[src/rtl/alu_issue_ctrl.sv]
// Issue stage for the 8-bit combinational ALU: op FIFO, settle-window sequencer, result return.
// Optional ALU_FLAGS_EN adds registered out_zero/out_neg result flags.

// Generic synchronous FIFO, power-of-2 depth, first-word fall-through read.
// Latency: a write is visible on rd_dat/rd_vld the cycle after it is accepted.
// Backpressure: wr_rdy drops only when full; a pop in the same cycle does not free a slot for the push.
module alu_issue_fifo #(
    parameter int W     = 20,
    parameter int DEPTH = 4
) (
    input  logic         clk,
    input  logic         rst,
    input  logic         wr_vld,
    output logic         wr_rdy,
    input  logic [W-1:0] wr_dat,
    output logic         rd_vld,
    input  logic         rd_rdy,
    output logic [W-1:0] rd_dat
);
    localparam int AW = $clog2(DEPTH);
    localparam logic [AW:0] FULL_CNT = (AW+1)'(DEPTH);

    logic [W-1:0]  mem [DEPTH];
    logic [AW-1:0] wptr;
    logic [AW-1:0] rptr;
    logic [AW:0]   count;
    logic          do_wr;
    logic          do_rd;

    assign wr_rdy = (count != FULL_CNT);
    assign rd_vld = (count != '0);
    assign rd_dat = mem[rptr];
    assign do_wr  = wr_vld && wr_rdy;
    assign do_rd  = rd_vld && rd_rdy;

    always_ff @(posedge clk) begin
        if (do_wr) mem[wptr] <= wr_dat;
    end

    always_ff @(posedge clk) begin
        if (rst) begin
            wptr  <= '0;
            rptr  <= '0;
            count <= '0;
        end else begin
            if (do_wr) wptr <= wptr + 1'b1;
            if (do_rd) rptr <= rptr + 1'b1;
            case ({do_wr, do_rd})
                2'b10:   count <= count + 1'b1;
                2'b01:   count <= count - 1'b1;
                default: count <= count;
            endcase
        end
    end
endmodule

// Buffers ops, drives them to the ALU one at a time and returns the registered result.
// Latency: op accepted at edge T (empty FIFO, idle) -> out_valid after edge T+1+SETTLE_CYC.
// Backpressure: in_ready = FIFO not full; a stalled result (out_ready low) holds the sequencer in DONE.
module alu_issue_ctrl #(
    parameter int FIFO_DEPTH = 4,
    parameter int SETTLE_CYC = 1
) (
    input  logic       clk,
    input  logic       rst,
    input  logic       in_valid,
    output logic       in_ready,
    input  logic [7:0] in_a,
    input  logic [7:0] in_b,
    input  logic [3:0] in_sel,
    output logic [7:0] alu_a,
    output logic [7:0] alu_b,
    output logic [3:0] alu_sel,
    input  logic [7:0] alu_z,
    output logic       out_valid,
    input  logic       out_ready,
    output logic [7:0] out_z,
    output logic       out_err
`ifdef ALU_FLAGS_EN
    ,
    output logic       out_zero,
    output logic       out_neg
`endif
);
    typedef struct packed {
        logic [7:0] a;
        logic [7:0] b;
        logic [3:0] sel;
    } op_t;

    typedef enum logic [1:0] {IDLE, SETTLE, DONE} state_t;

    localparam int CW = (SETTLE_CYC > 1) ? $clog2(SETTLE_CYC) : 1;
    localparam logic [CW-1:0] LAST = CW'(SETTLE_CYC - 1);
    localparam logic [3:0] SEL_ILLEGAL = 4'b1111;

    state_t        state;
    logic [CW-1:0] cnt;
    op_t           in_op;
    op_t           q_dat;
    logic          q_vld;
    logic          q_pop;

    assign in_op = '{a: in_a, b: in_b, sel: in_sel};
    assign q_pop = (state == IDLE);

    alu_issue_fifo #(.W($bits(op_t)), .DEPTH(FIFO_DEPTH)) u_fifo (
        .clk    (clk),
        .rst    (rst),
        .wr_vld (in_valid),
        .wr_rdy (in_ready),
        .wr_dat (in_op),
        .rd_vld (q_vld),
        .rd_rdy (q_pop),
        .rd_dat (q_dat)
    );

    always_ff @(posedge clk) begin
        if (rst) begin
            state     <= IDLE;
            cnt       <= '0;
            alu_a     <= '0;
            alu_b     <= '0;
            alu_sel   <= '0;
            out_z     <= '0;
            out_err   <= 1'b0;
            out_valid <= 1'b0;
`ifdef ALU_FLAGS_EN
            out_zero  <= 1'b0;
            out_neg   <= 1'b0;
`endif
        end else begin
            case (state)
                IDLE: begin
                    if (q_vld) begin
                        alu_a   <= q_dat.a;
                        alu_b   <= q_dat.b;
                        alu_sel <= q_dat.sel;
                        cnt     <= '0;
                        state   <= SETTLE;
                    end
                end
                SETTLE: begin
                    cnt <= cnt + 1'b1;
                    if (cnt == LAST) begin
                        // The illegal opcode never reaches the result path, whatever the ALU drives.
                        if (alu_sel == SEL_ILLEGAL) begin
                            out_z   <= 8'h00;
                            out_err <= 1'b1;
`ifdef ALU_FLAGS_EN
                            out_zero <= 1'b1;
                            out_neg  <= 1'b0;
`endif
                        end else begin
                            out_z   <= alu_z;
                            out_err <= 1'b0;
`ifdef ALU_FLAGS_EN
                            out_zero <= (alu_z == 8'h00);
                            out_neg  <= alu_z[7];
`endif
                        end
                        out_valid <= 1'b1;
                        state     <= DONE;
                    end
                end
                DONE: begin
                    if (out_ready) begin
                        out_valid <= 1'b0;
                        state     <= IDLE;
                    end
                end
                default: state <= IDLE;
            endcase
        end
    end
endmodule

[config.mk]
export PLATFORM = asap7
export DESIGN_NAME = alu_issue_ctrl
export DESIGN_NICKNAME = d
export VERILOG_FILES = /design/src/rtl/alu_issue_ctrl.sv
export SDC_FILE = /design/constraint.sdc
export NUM_CORES = 1
export LEC_CHECK = 0
export CAP_MARGIN = 0
export CORE_ASPECT_RATIO = 1.1
export CORE_MARGIN = 1
export CORE_UTILIZATION = 38
export CORNER = TC
export CTS_BUF_LIST = BUFx8_ASAP7_75t_R BUFx16f_ASAP7_75t_R
export DETAILED_ROUTE_END_ITERATION = 16
export DONT_BUFFER_PORTS = 1
export PLACE_DENSITY = 0.64
export REMOVE_ABC_BUFFERS = 1
export SLEW_MARGIN = 20
export SYNTH_ARGS = -nofsm -noshare
export SYNTH_HDL_FRONTEND = slang
export SYNTH_HIERARCHICAL = 1
export SYNTH_MINIMUM_KEEP_SIZE = 0
export SYNTH_SLANG_ARGS = --single-unit
[constraint.sdc]
# times in ps, capacitances in fF
create_clock -name clk -period 290 [get_ports clk]
set_clock_uncertainty 5 [all_clocks]
set_input_delay 29 -clock clk [delete_from_list [all_inputs] [get_ports clk]]
set_output_delay 29 -clock clk [all_outputs]
set_load 1 [all_outputs]
==> impl_summary.txt, run 1 <==
----------------------------------------------------
[Outcome]
  Run status ... finished clean

[Routing]
  M2 Wirelength ... 658 um
  Total number of vias ... 5715
  Total wirelength of the detailed-routed design ... 1680 um
  Drt drc ... 0
  Final ANT Viol Nets ... 0
  Number of iterations in the first detailed-routing pass ... 3
  M4 WL post-DR ... 152 um
  Vias per cell ... 6.55
  First-iteration detailed-routing DRC count ... 132
  M3 wire len ... 838 um
  Average wire length per cell after detail routing ... 1.93 um

[Clock network]
  Clock sinks ... 122
  Clock Pin Slew Worst Setup and Hold Paths ... 12 ps
  Clock root cell ... BUFx8
  Resized cells post-CTS ... 0
  TritonCTS clock tree ... built
  Largest buffer count on any clock path ... 2
  Cts bufs inserted ... 17
  Number of buffers added for setup after CTS ... 0
  CTS H-tree lvls ... 4
  Source-to-sink clock delay at the later pin of the worst-skew pair ... 78 ps

[Floorplan]
  Starting density of the core ... 38.8%
  Chip width ... 16.0 um
  Core region area ... 210 um^2
  Number of placement rows ... 56
  Die outline area ... 277 um^2
  Floorplan die height ... 17.3 um
  Total I/O pin count ... 63

[Worst setup path]
  WP data arrival ... 334 ps
  Family with the most delay on the worst path ... flip-flops
  Critical path class ... flip-flop to flip-flop
  Critical path launch point type ... flip-flop
  Reg-to-reg slack, setup ... 13 ps
  Launch instance of the worst register-to-register path ... u_fifo/wptr[1]$_SDFFE_PP0P_
  Worst setup EP type ... flip-flop
  Cell with the largest stage delay on the worst path ... DFFHQNx1
  Critical register-to-register path endpoint ... u_fifo/mem[0][6]$_DFFE_PP_
  Longest individual stage delay on the worst path ... 79 ps
  Largest fanout on the critical path ... 18
  Buffer and inverter count on the worst path ... 2
  Worst Path Required ... 347 ps
  Cells on worst reg2reg path ... 6
  Ordered cell list for the critical path ... AND2x4, OA211x2, BUFx6f, NOR2x1, AO21x2, BUFx2

[Finish]
  Synth-to-Final Area Change ... 19.6%
  Count of nets after finishing ... 779
  Fin area ... 97.4 um^2
  Share of cells above drive strength 1 ... 39.9%
  Number of diodes added for antenna fixing ... 0
  Post-layout instance count excluding filler cells ... 872

[Pwr]
  Switching power ... 0.550 mW
  Internal power component ... 1.58 mW
  Final total power ... 2.13 mW
  Logic gate share of total power ... 25.5%
  Fraction of power spent switching nets ... 25.8%
  Proportion of power drawn by flip-flops and latches ... 38.0%
  Power density over the cells ... 21900 mW/mm^2
  Fraction of power consumed by the clock network ... 36.5%
  Max rail drop VDD ... 5.89 mV
  Leakage ... 86.5 nW

[Timing]
  Tightest slew margin relative to the limit ... 43.3%
  Least-Margin Pin Slew ... 181 ps
  Post-layout minimum cycle time ... 277 ps
  Slew Viols, Final ... 0
  Achievable clock frequency ... 3.61 GHz
  Setup repair after global routing missed its margin ... false
  Final period utilization ... 95.5%
  Worst Setup Slack, final ... 13.1 ps
  Setup-failing EPs final ... 0
  Final number of hold-violating endpoints ... 0

[GRT]
  Total gr overflow ... 0
  Via count of the first global-routing pass ... 5519
  M2 Usage GRT ... 17.0%
  Largest net degree at the start of global routing ... 81
  M3 demand-to-capacity share in global routing ... 15.7%
  M4 routing resource usage after global routing ... 2.54%
  All-Layer GR Usage ... 7.63%
  Top Usage Layer GRT ... M2
  Global-route wire length before repair ... 2680 um

[Placement]
  Total half-perimeter wirelength after legalization and detailed placement ... 1040 um
  Placed cell count ... 728
  Dpl cell area ... 81.4 um^2
  Number of port buffers ... 0
  GPL Wtd Cong ... 0.514
  Setup Slack @ Placement ... 33.2 ps

[Worst hold path]
  Number of cells on the worst hold path ... 4
  Min-delay src ... in_sel[0]
  WHS Endpoint ... u_fifo/mem[1][0]$_DFFE_PP_
  Class of the worst hold path ... input port to flip-flop

[Synthesis]
  Register area share after synthesis ... 43.7%
  Mapped Area ... 81.4 um^2
  Mean instance size in the synthesized netlist ... 0.126 um^2
  Number of distinct library cells after synthesis ... 28
  Cells after synthesis ... 646
  Number of flip-flops and latches in the synthesized netlist ... 122
  YS warnings ... 33

[Run]
  Max_cap viols ... 0

----------------------------------------------------
## per-stage QoR
step	TNS [ps]	hold slack (ps)	util, %
6_report	0	4.07	46.4
5_1_grt	0	1.45	46.4
4_1_cts	0	2.32	46.4
3_5_place_dp	0	20.9	38.8
3_3_place_gp	0	20.7	38.8
2_1_floorplan	-5145	18.7	-
## worst reg2reg max path: stages, from the launching register on
cell,delay (ps)
DFFHQNx1,79
AND2x4,35
OA211x2,54
BUFx6f,41
NOR2x1,16
AO21x2,18
BUFx2,17
## power by group through the flow
stage,clock network [mW],registers [mW],logic [mW]
2_1_floorplan,0,0.830,0.409
3_3_place_gp,0,0.822,0.471
3_5_place_dp,0,0.823,0.476
4_1_cts,0.783,0.811,0.542
5_1_grt,0.802,0.817,0.573
6_report,0.778,0.810,0.542
## synthesized netlist by cell type, drive strengths merged
library cell | instances | area (um^2)
OA21 | 25 | 2.55
AOI21 | 3 | 0.350
NOR2 | 54 | 4.78
NAND2 | 46 | 4.14
OR3 | 4 | 0.350
XNOR2 | 3 | 0.481
BUF | 48 | 5.22
INV | 104 | 4.67
DFFHQN | 122 | 35.6
AND4 | 1 | 0.117
AO21 | 126 | 11.8
AND2 | 6 | 0.642
AOI22 | 1 | 0.146
OA211 | 44 | 5.13
OR4 | 1 | 0.102
AO32 | 8 | 0.933
OR2 | 4 | 0.350
AND3 | 45 | 3.94
AOI211 | 1 | 0.175
## placed cells by master (no fill, tap or decap), types with 4 or more instances in the layout
cell type and instances:
AND2x2 4, AND3x1 45, AO21x1 76, AO21x2 50, AO32x1 8, BUFx16f 20
BUFx2 112, BUFx3 12, BUFx6f 5, BUFx8 5, DFFHQNx1 121, INVx1 100
INVx2 5, INVx3 5, NAND2x1 44, NOR2x1 53, OA211x2 44, OA21x2 25
OR2x2 4, OR3x1 4
## worst max-delay path by stage
stage	start	endpoint	depth (start not counted)
after global routing	u_fifo/wptr[1]$_SDFFE_PP0P_	u_fifo/mem[0][6]$_DFFE_PP_	6
after CTS	u_fifo/wptr[1]$_SDFFE_PP0P_	u_fifo/mem[0][6]$_DFFE_PP_	6
final	u_fifo/wptr[1]$_SDFFE_PP0P_	u_fifo/mem[0][6]$_DFFE_PP_	6
after floorplan	flip-flop	alu_a[0]$_SDFFE_PP0P_	3
after detailed placement	u_fifo/wptr[1]$_SDFFE_PP0P_	u_fifo/mem[0][19]$_DFFE_PP_	5
after global placement	u_fifo/wptr[1]$_SDFFE_PP0P_	u_fifo/mem[0][4]$_DFFE_PP_	5
## kinds of logic after synthesis
logic type      after synthesis  synth area share (%)
simple gates                161                  17.7
flops                       122                  43.7
buf+inv                     152                  12.1
compound gates              208                  25.8
xor+xnor                      3                 0.591
## per-layer routing
layer  vias up  share of wire, %
M5           0               2.0
M7           -                 0
M3         279                50
M6           0                 0
M1        2322                 -
M2        3074                39
M4          40               9.0
## area by class of cell
cell class / instances / area (um^2)
clock buffers: 25 / 7.29
clock inverters: 7 / 0.481
fillers: 1035 / 112
inverters: 104 / 4.67
multi-input cells: 372 / 35.9
flip-flops and latches: 122 / 35.6
well taps: 112 / 3.27
repair buffers: 130 / 10.1
## registers in the layout, indices dropped and copies added (netlist names), 2 cells and up, named ones only
register	count
out_z	8
state	2
alu_a	8
u_fifo/count	3
alu_b	8
u_fifo/mem	80
u_fifo/rptr	2
alu_sel	4
u_fifo/wptr	2
## timing repair
item                       4_1_cts  5_1_grt
hold endpoints to repair       101        0
hold buffers                   112        0
setup endpoints to repair        0        0
Power figures use the tool's default switching activity.
==> run 2, diff against run 1 <==
--- a/config.mk
+++ b/config.mk
@@ -6,7 +6,6 @@
 export NUM_CORES = 1
 export LEC_CHECK = 0
 export CAP_MARGIN = 0
-export CORE_ASPECT_RATIO = 1.1
 export CORE_MARGIN = 1
 export CORE_UTILIZATION = 38
 export CORNER = TC
==> impl_summary.txt, run 2 (synthesized netlist as in run 1, its figures left out) <==
----------------------------------------------------
[Outcome]
  Run status ... finished, violations left
  Failing checks ... hold timing

[Floorplan]
  Number of placement rows ... 53 (-5.4%)
  Total I/O pin count ... 63 (unchanged)
  Starting density of the core ... 39.0% (+0.22 points)
  Floorplan die height ... 16.6 um (-4.1%)
  Chip width ... 16.6 um (+4.3%)
  Die outline area ... 277 um^2 (about the same)
  Core region area ... 209 um^2 (-0.57%)

[Finish]
  Count of nets after finishing ... 790 (+1.4%)
  Most frequent cells in the layout ... DFFHQNx1 (121), BUFx2 (116), INVx1 (104)
  Footprint of the multi-input gates ... 35.9 um^2 (unchanged)
  Util after Layout ... 46.6% (+0.24 points)
  Share of cells above drive strength 1 ... 40.1% (+0.26 points)
  Post-layout instance count excluding filler cells ... 876 (+0.46%)
  Synth-to-Final Area Change ... 19.6% (about the same)
  Top reg by flops ... u_fifo/mem
  Area occupied by registers ... 35.6 um^2 (unchanged)
  Flip-flop count of the largest register, all copies and words added ... 80 (unchanged)
  Most common cell after layout, fill and taps aside ... DFFHQNx1
  Number of diodes added for antenna fixing ... 0 (unchanged)
  Filler cell count ... 1056 (+2.0%)

[Worst setup path]
  Worst Path Required ... 353 ps (+5 ps)
  Critical path class ... flip-flop to flip-flop
  Critical path launch point type ... flip-flop
  Worst setup EP type ... flip-flop
  Launch instance of the worst register-to-register path ... u_fifo/count[0]$_SDFFE_PP0P_
  WP data arrival ... 334 ps (about the same)
  Source of the critical timing path ... u_fifo/count[0]$_SDFFE_PP0P_
  Largest fanout on the critical path ... 18 (unchanged)

[Pwr]
  Max rail drop VDD ... 6.20 mV (+5.2%)
  Final total power ... 2.06 mW (-3.3%)
  Leakage ... 86.5 nW (about the same)
  Power density over the cells ... 21200 mW/mm^2 (-3.3%)

[Clock network]
  Largest buffer count on any clock path ... 2 (unchanged)
  Clock sinks ... 122 (unchanged)
  Source-to-sink clock delay at the later pin of the worst-skew pair ... 82 ps (+4 ps)
  Clock Pin Slew Worst Setup and Hold Paths ... 12 ps (about the same)
  TritonCTS clock tree ... built
  Number of buffers added for setup after CTS ... 0 (unchanged)
  Clock root cell ... BUFx8
  CTS H-tree lvls ... 4 (unchanged)
  Resized cells post-CTS ... 0 (unchanged)
  Cts bufs inserted ... 17 (unchanged)

[Timing]
  Final number of hold-violating endpoints ... 7 (+7)
  Setup repair after global routing missed its margin ... false
  Least-Margin Pin Slew ... 181 ps (+0.00879 ps)
  Final worst hold slack ... -1.71 ps (-5.79 ps)
  Post-layout minimum cycle time ... 271 ps (-5.94 ps)
  Slew Viols, Final ... 0 (unchanged)
  Setup-failing EPs final ... 0 (unchanged)
  Final period utilization ... 93.5% (-2.0 points)
  Tightest slew margin relative to the limit ... 43.3% (about the same)
  Achievable clock frequency ... 3.69 GHz (+2.2%)

[Routing]
  Total number of vias ... 5729 (+0.24%)
  Number of iterations in the first detailed-routing pass ... 4 (+1)
  Total wirelength of the detailed-routed design ... 1670 um (-0.77%)
  Final ANT Viol Nets ... 0 (unchanged)
  Average wire length per cell after detail routing ... 1.91 um (-1.2%)
  M2 Wirelength ... 707 um (+7.4%)
  Vias per cell ... 6.54 (-0.21%)
  First-iteration detailed-routing DRC count ... 119 (-9.8%)
  M4 WL post-DR ... 123 um (-19%)
  Drt drc ... 0 (unchanged)
  M3 wire len ... 798 um (-4.8%)

[GRT]
  Global-route wire length before repair ... 2650 um (-1.0%)
  Via count of the first global-routing pass ... 5509 (-0.18%)
  Total gr overflow ... 0 (unchanged)
  All-Layer GR Usage ... 7.45% (-0.19 points)
  Largest net degree at the start of global routing ... 47 (-42%)

[Placement]
  Total half-perimeter wirelength after legalization and detailed placement ... 1090 um (+4.2%)
  Placed cell count ... 729 (+0.14%)
  Number of port buffers ... 0 (unchanged)
  GPL Wtd Cong ... 0.522 (+1.6%)

[Worst hold path]
  Min-delay src ... in_b[6]
  Class of the worst hold path ... input port to flip-flop

[Run]
  Max_cap viols ... 0 (unchanged)

----------------------------------------------------
run 2: cell count changes in the layout (fill, tap and decap cells not counted), sizes merged:
cell and change:
BUF +8, INV +2
run 2: timing repair:
item	4_1_cts	5_1_grt
hold endpoints to repair	101	6
hold buffers	112	4
endpoints found under the setup margin	0	0
run 2: worst paths after layout:
path / to / slack (ps) / depth (start not counted)
worst max register to register: u_fifo/mem[0][4]$_DFFE_PP_ / 19 / 7
worst max-delay path: u_fifo/mem[0][4]$_DFFE_PP_ / 19 / 7
worst min-delay path: u_fifo/mem[2][10]$_DFFE_PP_ / -2 / 4
worst min register to register: out_err$_SDFFE_PP0P_ / 54 / 1
run 2: power breakdown:
| part | internal, mW | switching (mW) |
|---|---|---|
| clock | 0.477 | 0.231 |
| combinational | 0.313 | 0.225 |
| sequential | 0.733 | 0.0812 |
run 2: worst max-delay path: stages, from the launching register on:
cell      delay, ps
DFFHQNx1         54
BUFx3            29
NAND2x2          18
OA211x2          53
BUFx6f           36
NOR2x1           15
AO21x2           26
BUFx2            18
run 2: final cells by class:
type                            count  share of cell area (%)
Clock buffer                       22                    6.65
Clock inverter                      9                   0.524
Inverter                          104                    4.79
Multi-Input combinational cell    372                    36.9
Sequential cell                   122                    36.6
Tap cell                          106                    3.18
Timing Repair Buffer              141                    11.4
run 2: routing by layer:
metal | vias to the layer above | global-route usage, % | share of wire [%]
M1 | 2343 | - | -
M2 | 3091 | 16.9 | 42
M3 | 251 | 14.7 | 48
M4 | 44 | 2.72 | 7.4
M5 | 0 | 2.10 | 2.5
M6 | 0 | 0 | 0
M7 | - | 0 | 0
run 2: per-stage QoR:
stage          hold slack [ps]  cell area, um^2  setup WS, ps  setup TNS (ps)
2_1_floorplan             18.7             76.2          -152           -5145
3_3_place_gp              21.2             81.9          38.0               0
3_5_place_dp              21.6             81.9          34.1               0
4_1_cts                   1.83             97.0          24.5               0
5_1_grt                  0.147             97.3          14.5               0
6_report                 -1.71             97.3          19.0               0
==> run 3, diff against run 2 <==
--- a/config.mk
+++ b/config.mk
@@ -6,6 +6,7 @@
 export NUM_CORES = 1
 export LEC_CHECK = 0
 export CAP_MARGIN = 0
+export CORE_ASPECT_RATIO = 0.7
 export CORE_MARGIN = 1
 export CORE_UTILIZATION = 38
 export CORNER = TC
==> impl_summary.txt, run 3 (synthesized netlist as in run 1, its figures left out) <==
----------------------------------------------------
[Outcome]
  Run status ... finished clean

[Timing]
  Setup repair after global routing missed its margin ... false
  Slew Viols, Final ... 0 (unchanged)
  Setup-failing EPs final ... 0 (unchanged)
  Post-layout minimum cycle time ... 265 ps (-6.22 ps)
  Final worst hold slack ... 1.62 ps (+3.33 ps)
  Final period utilization ... 91.3% (-2.1 points)
  Achievable clock frequency ... 3.78 GHz (+2.3%)
  Worst Setup Slack, final ... 25.2 ps (+6.22 ps)
  Tightest slew margin relative to the limit ... 43.5% (+0.17 points)
  Least-Margin Pin Slew ... 181 ps (-0.546 ps)
  Final number of hold-violating endpoints ... 0 (-7)

[Clock network]
  Source-to-sink clock delay at the later pin of the worst-skew pair ... 79 ps (-3 ps)
  TritonCTS clock tree ... built
  Clock Pin Slew Worst Setup and Hold Paths ... 14 ps (about the same)
  CTS H-tree lvls ... 4 (unchanged)
  Resized cells post-CTS ... 0 (unchanged)
  Largest buffer count on any clock path ... 2 (unchanged)
  Clock sinks ... 122 (unchanged)
  Cts bufs inserted ... 17 (unchanged)
  Clock root cell ... BUFx8

[Worst setup path]
  Critical register-to-register path endpoint ... alu_b[3]$_SDFFE_PP0P_
  Capturing instance or port of the critical path ... alu_b[3]$_SDFFE_PP0P_
  Largest fanout on the critical path ... 53 (+35)
  Longest individual stage delay on the worst path ... 70 ps (+16 ps)
  Critical path class ... flip-flop to flip-flop
  Worst Path Required ... 352 ps (about the same)
  Cell with the largest stage delay on the worst path ... DFFHQNx2
  WP data arrival ... 327 ps (-7 ps)
  Crit-path most repeated cell ... OA211x2
  Critical path launch point type ... flip-flop
  Ordered cell list for the critical path ... BUFx6f, OA211x2, AO21x1, OA211x2
  Reg-to-reg slack, setup ... 25 ps (+6 ps)
  Worst setup EP type ... flip-flop
  Cells on worst reg2reg path ... 4 (-3)

[Placement]
  Placed cell count ... 707 (-3.0%)
  Setup Slack @ Placement ... 28.9 ps (-5.14 ps)
  Total half-perimeter wirelength after legalization and detailed placement ... 1060 um (-2.7%)
  GPL Wtd Cong ... 0.539 (+3.1%)
  Dpl cell area ... 80.8 um^2 (-1.4%)
  Number of port buffers ... 0 (unchanged)

[Routing]
  Drt drc ... 0 (unchanged)
  Vias per cell ... 6.64 (+1.5%)
  Total wirelength of the detailed-routed design ... 1640 um (-1.7%)
  Final ANT Viol Nets ... 0 (unchanged)
  Total number of vias ... 5655 (-1.3%)
  Number of iterations in the first detailed-routing pass ... 3 (-1)
  Average wire length per cell after detail routing ... 1.93 um (+1.1%)
  First-iteration detailed-routing DRC count ... 105 (-12%)

[Run]
  Max_cap viols ... 0 (unchanged)

[Floorplan]
  Starting density of the core ... 38.4% (-0.60 points)
  Number of placement rows ... 45 (-15%)
  Die outline area ... 278 um^2 (+0.35%)
  Chip width ... 19.5 um (+17%)
  Core region area ... 212 um^2 (+1.6%)
  Floorplan die height ... 14.2 um (-14%)
  Total I/O pin count ... 63 (unchanged)

[GRT]
  Largest net degree at the start of global routing ... 54 (+15%)
  Via count of the first global-routing pass ... 5434 (-1.4%)
  Total gr overflow ... 0 (unchanged)
  Global-route wire length before repair ... 2640 um (-0.64%)
  All-Layer GR Usage ... 7.54% (+0.088 points)

[Finish]
  Fin area ... 96.8 um^2 (-0.52%)
  Top reg by flops ... u_fifo/mem
  Flip-flop count of the largest register, all copies and words added ... 80 (unchanged)
  Most common cell after layout, fill and taps aside ... DFFHQNx1
  Share of cells above drive strength 1 ... 40.0% (-0.10 points)
  Most frequent cells in the layout ... DFFHQNx1 (121), BUFx2 (113), INVx1 (100)
  Number of diodes added for antenna fixing ... 0 (unchanged)
  Count of nets after finishing ... 781 (-1.1%)
  Post-layout instance count excluding filler cells ... 852 (-2.7%)
  Synth-to-Final Area Change ... 18.9%
  Util after Layout ... 45.7% (-0.96 points)

[Pwr]
  Leakage ... 86.2 nW (-0.39%)
  Power density over the cells ... 21900 mW/mm^2 (+3.3%)
  Max rail drop VDD ... 8.05 mV (+30%)

[Worst hold path]
  Class of the worst hold path ... input port to flip-flop

----------------------------------------------------
[run 3: critical path: cells and delay by family (launching register included)]
kind | cells | cell delay (ps)
AO/OA/AOI/OAI | 3 | 111
flip-flops | 1 | 70
buffers and inverters | 1 | 38
[run 3: worst min path at each step]
stage / from / endpoint / slack (ps) / depth (start not counted)
after floorplan: rst / out_valid$_SDFFE_PP0P_ / 19 / 1
after global placement: rst / state[1]$_SDFFE_PP0P_ / 21 / 1
after detailed placement: rst / out_valid$_SDFFE_PP0P_ / 21 / 1
after CTS: in_valid / u_fifo/count[1]$_SDFFE_PP0P_ / 0.1 / 3
after global routing: in_b[4] / u_fifo/mem[2][8]$_DFFE_PP_ / 2 / 4
final: in_a[7] / u_fifo/mem[2][19]$_DFFE_PP_ / 2 / 4
[run 3: layout make-up]
| class | instances | area (um^2) |
|---|---|---|
| fillers | 992 | 115 |
| multi-input cells | 372 | 35.9 |
| flip-flops and latches | 122 | 35.6 |
| repair buffers | 132 | 10.2 |
| clock buffers | 22 | 6.77 |
| inverters | 104 | 4.67 |
| well taps | 90 | 2.62 |
| clock inverters | 10 | 1.04 |
[run 3: timing repair]
action,4_1_cts,5_1_grt
setup buffers,0,0
endpoints found under the hold margin,101,1
hold buffers,112,1
[run 3: stage by stage]
step                      total power [mW]  TNS, ps
after global routing                  2.18        0
after global placement                1.29        0
after detailed placement              1.30        0
final                                 2.12        0
after floorplan                       1.24    -5145
after CTS                             2.12        0
[run 3: report_power, final]
part | total, mW | switching [mW] | internal (mW)
registers | 0.816 | 0.0839 | 0.732
logic | 0.535 | 0.223 | 0.313
clock network | 0.766 | 0.258 | 0.508
total | 2.12 | 0.564 | 1.55
[run 3: layer usage]
layer | global-route usage (%) | vias up | wire length, um
M6 | 0 | 0 | 0
M2 | 17.8 | 2997 | 718
M5 | 1.96 | 0 | 40
M1 | - | 2326 | -
M7 | 0 | - | 0
M4 | 2.58 | 49 | 131
M3 | 14.4 | 283 | 751
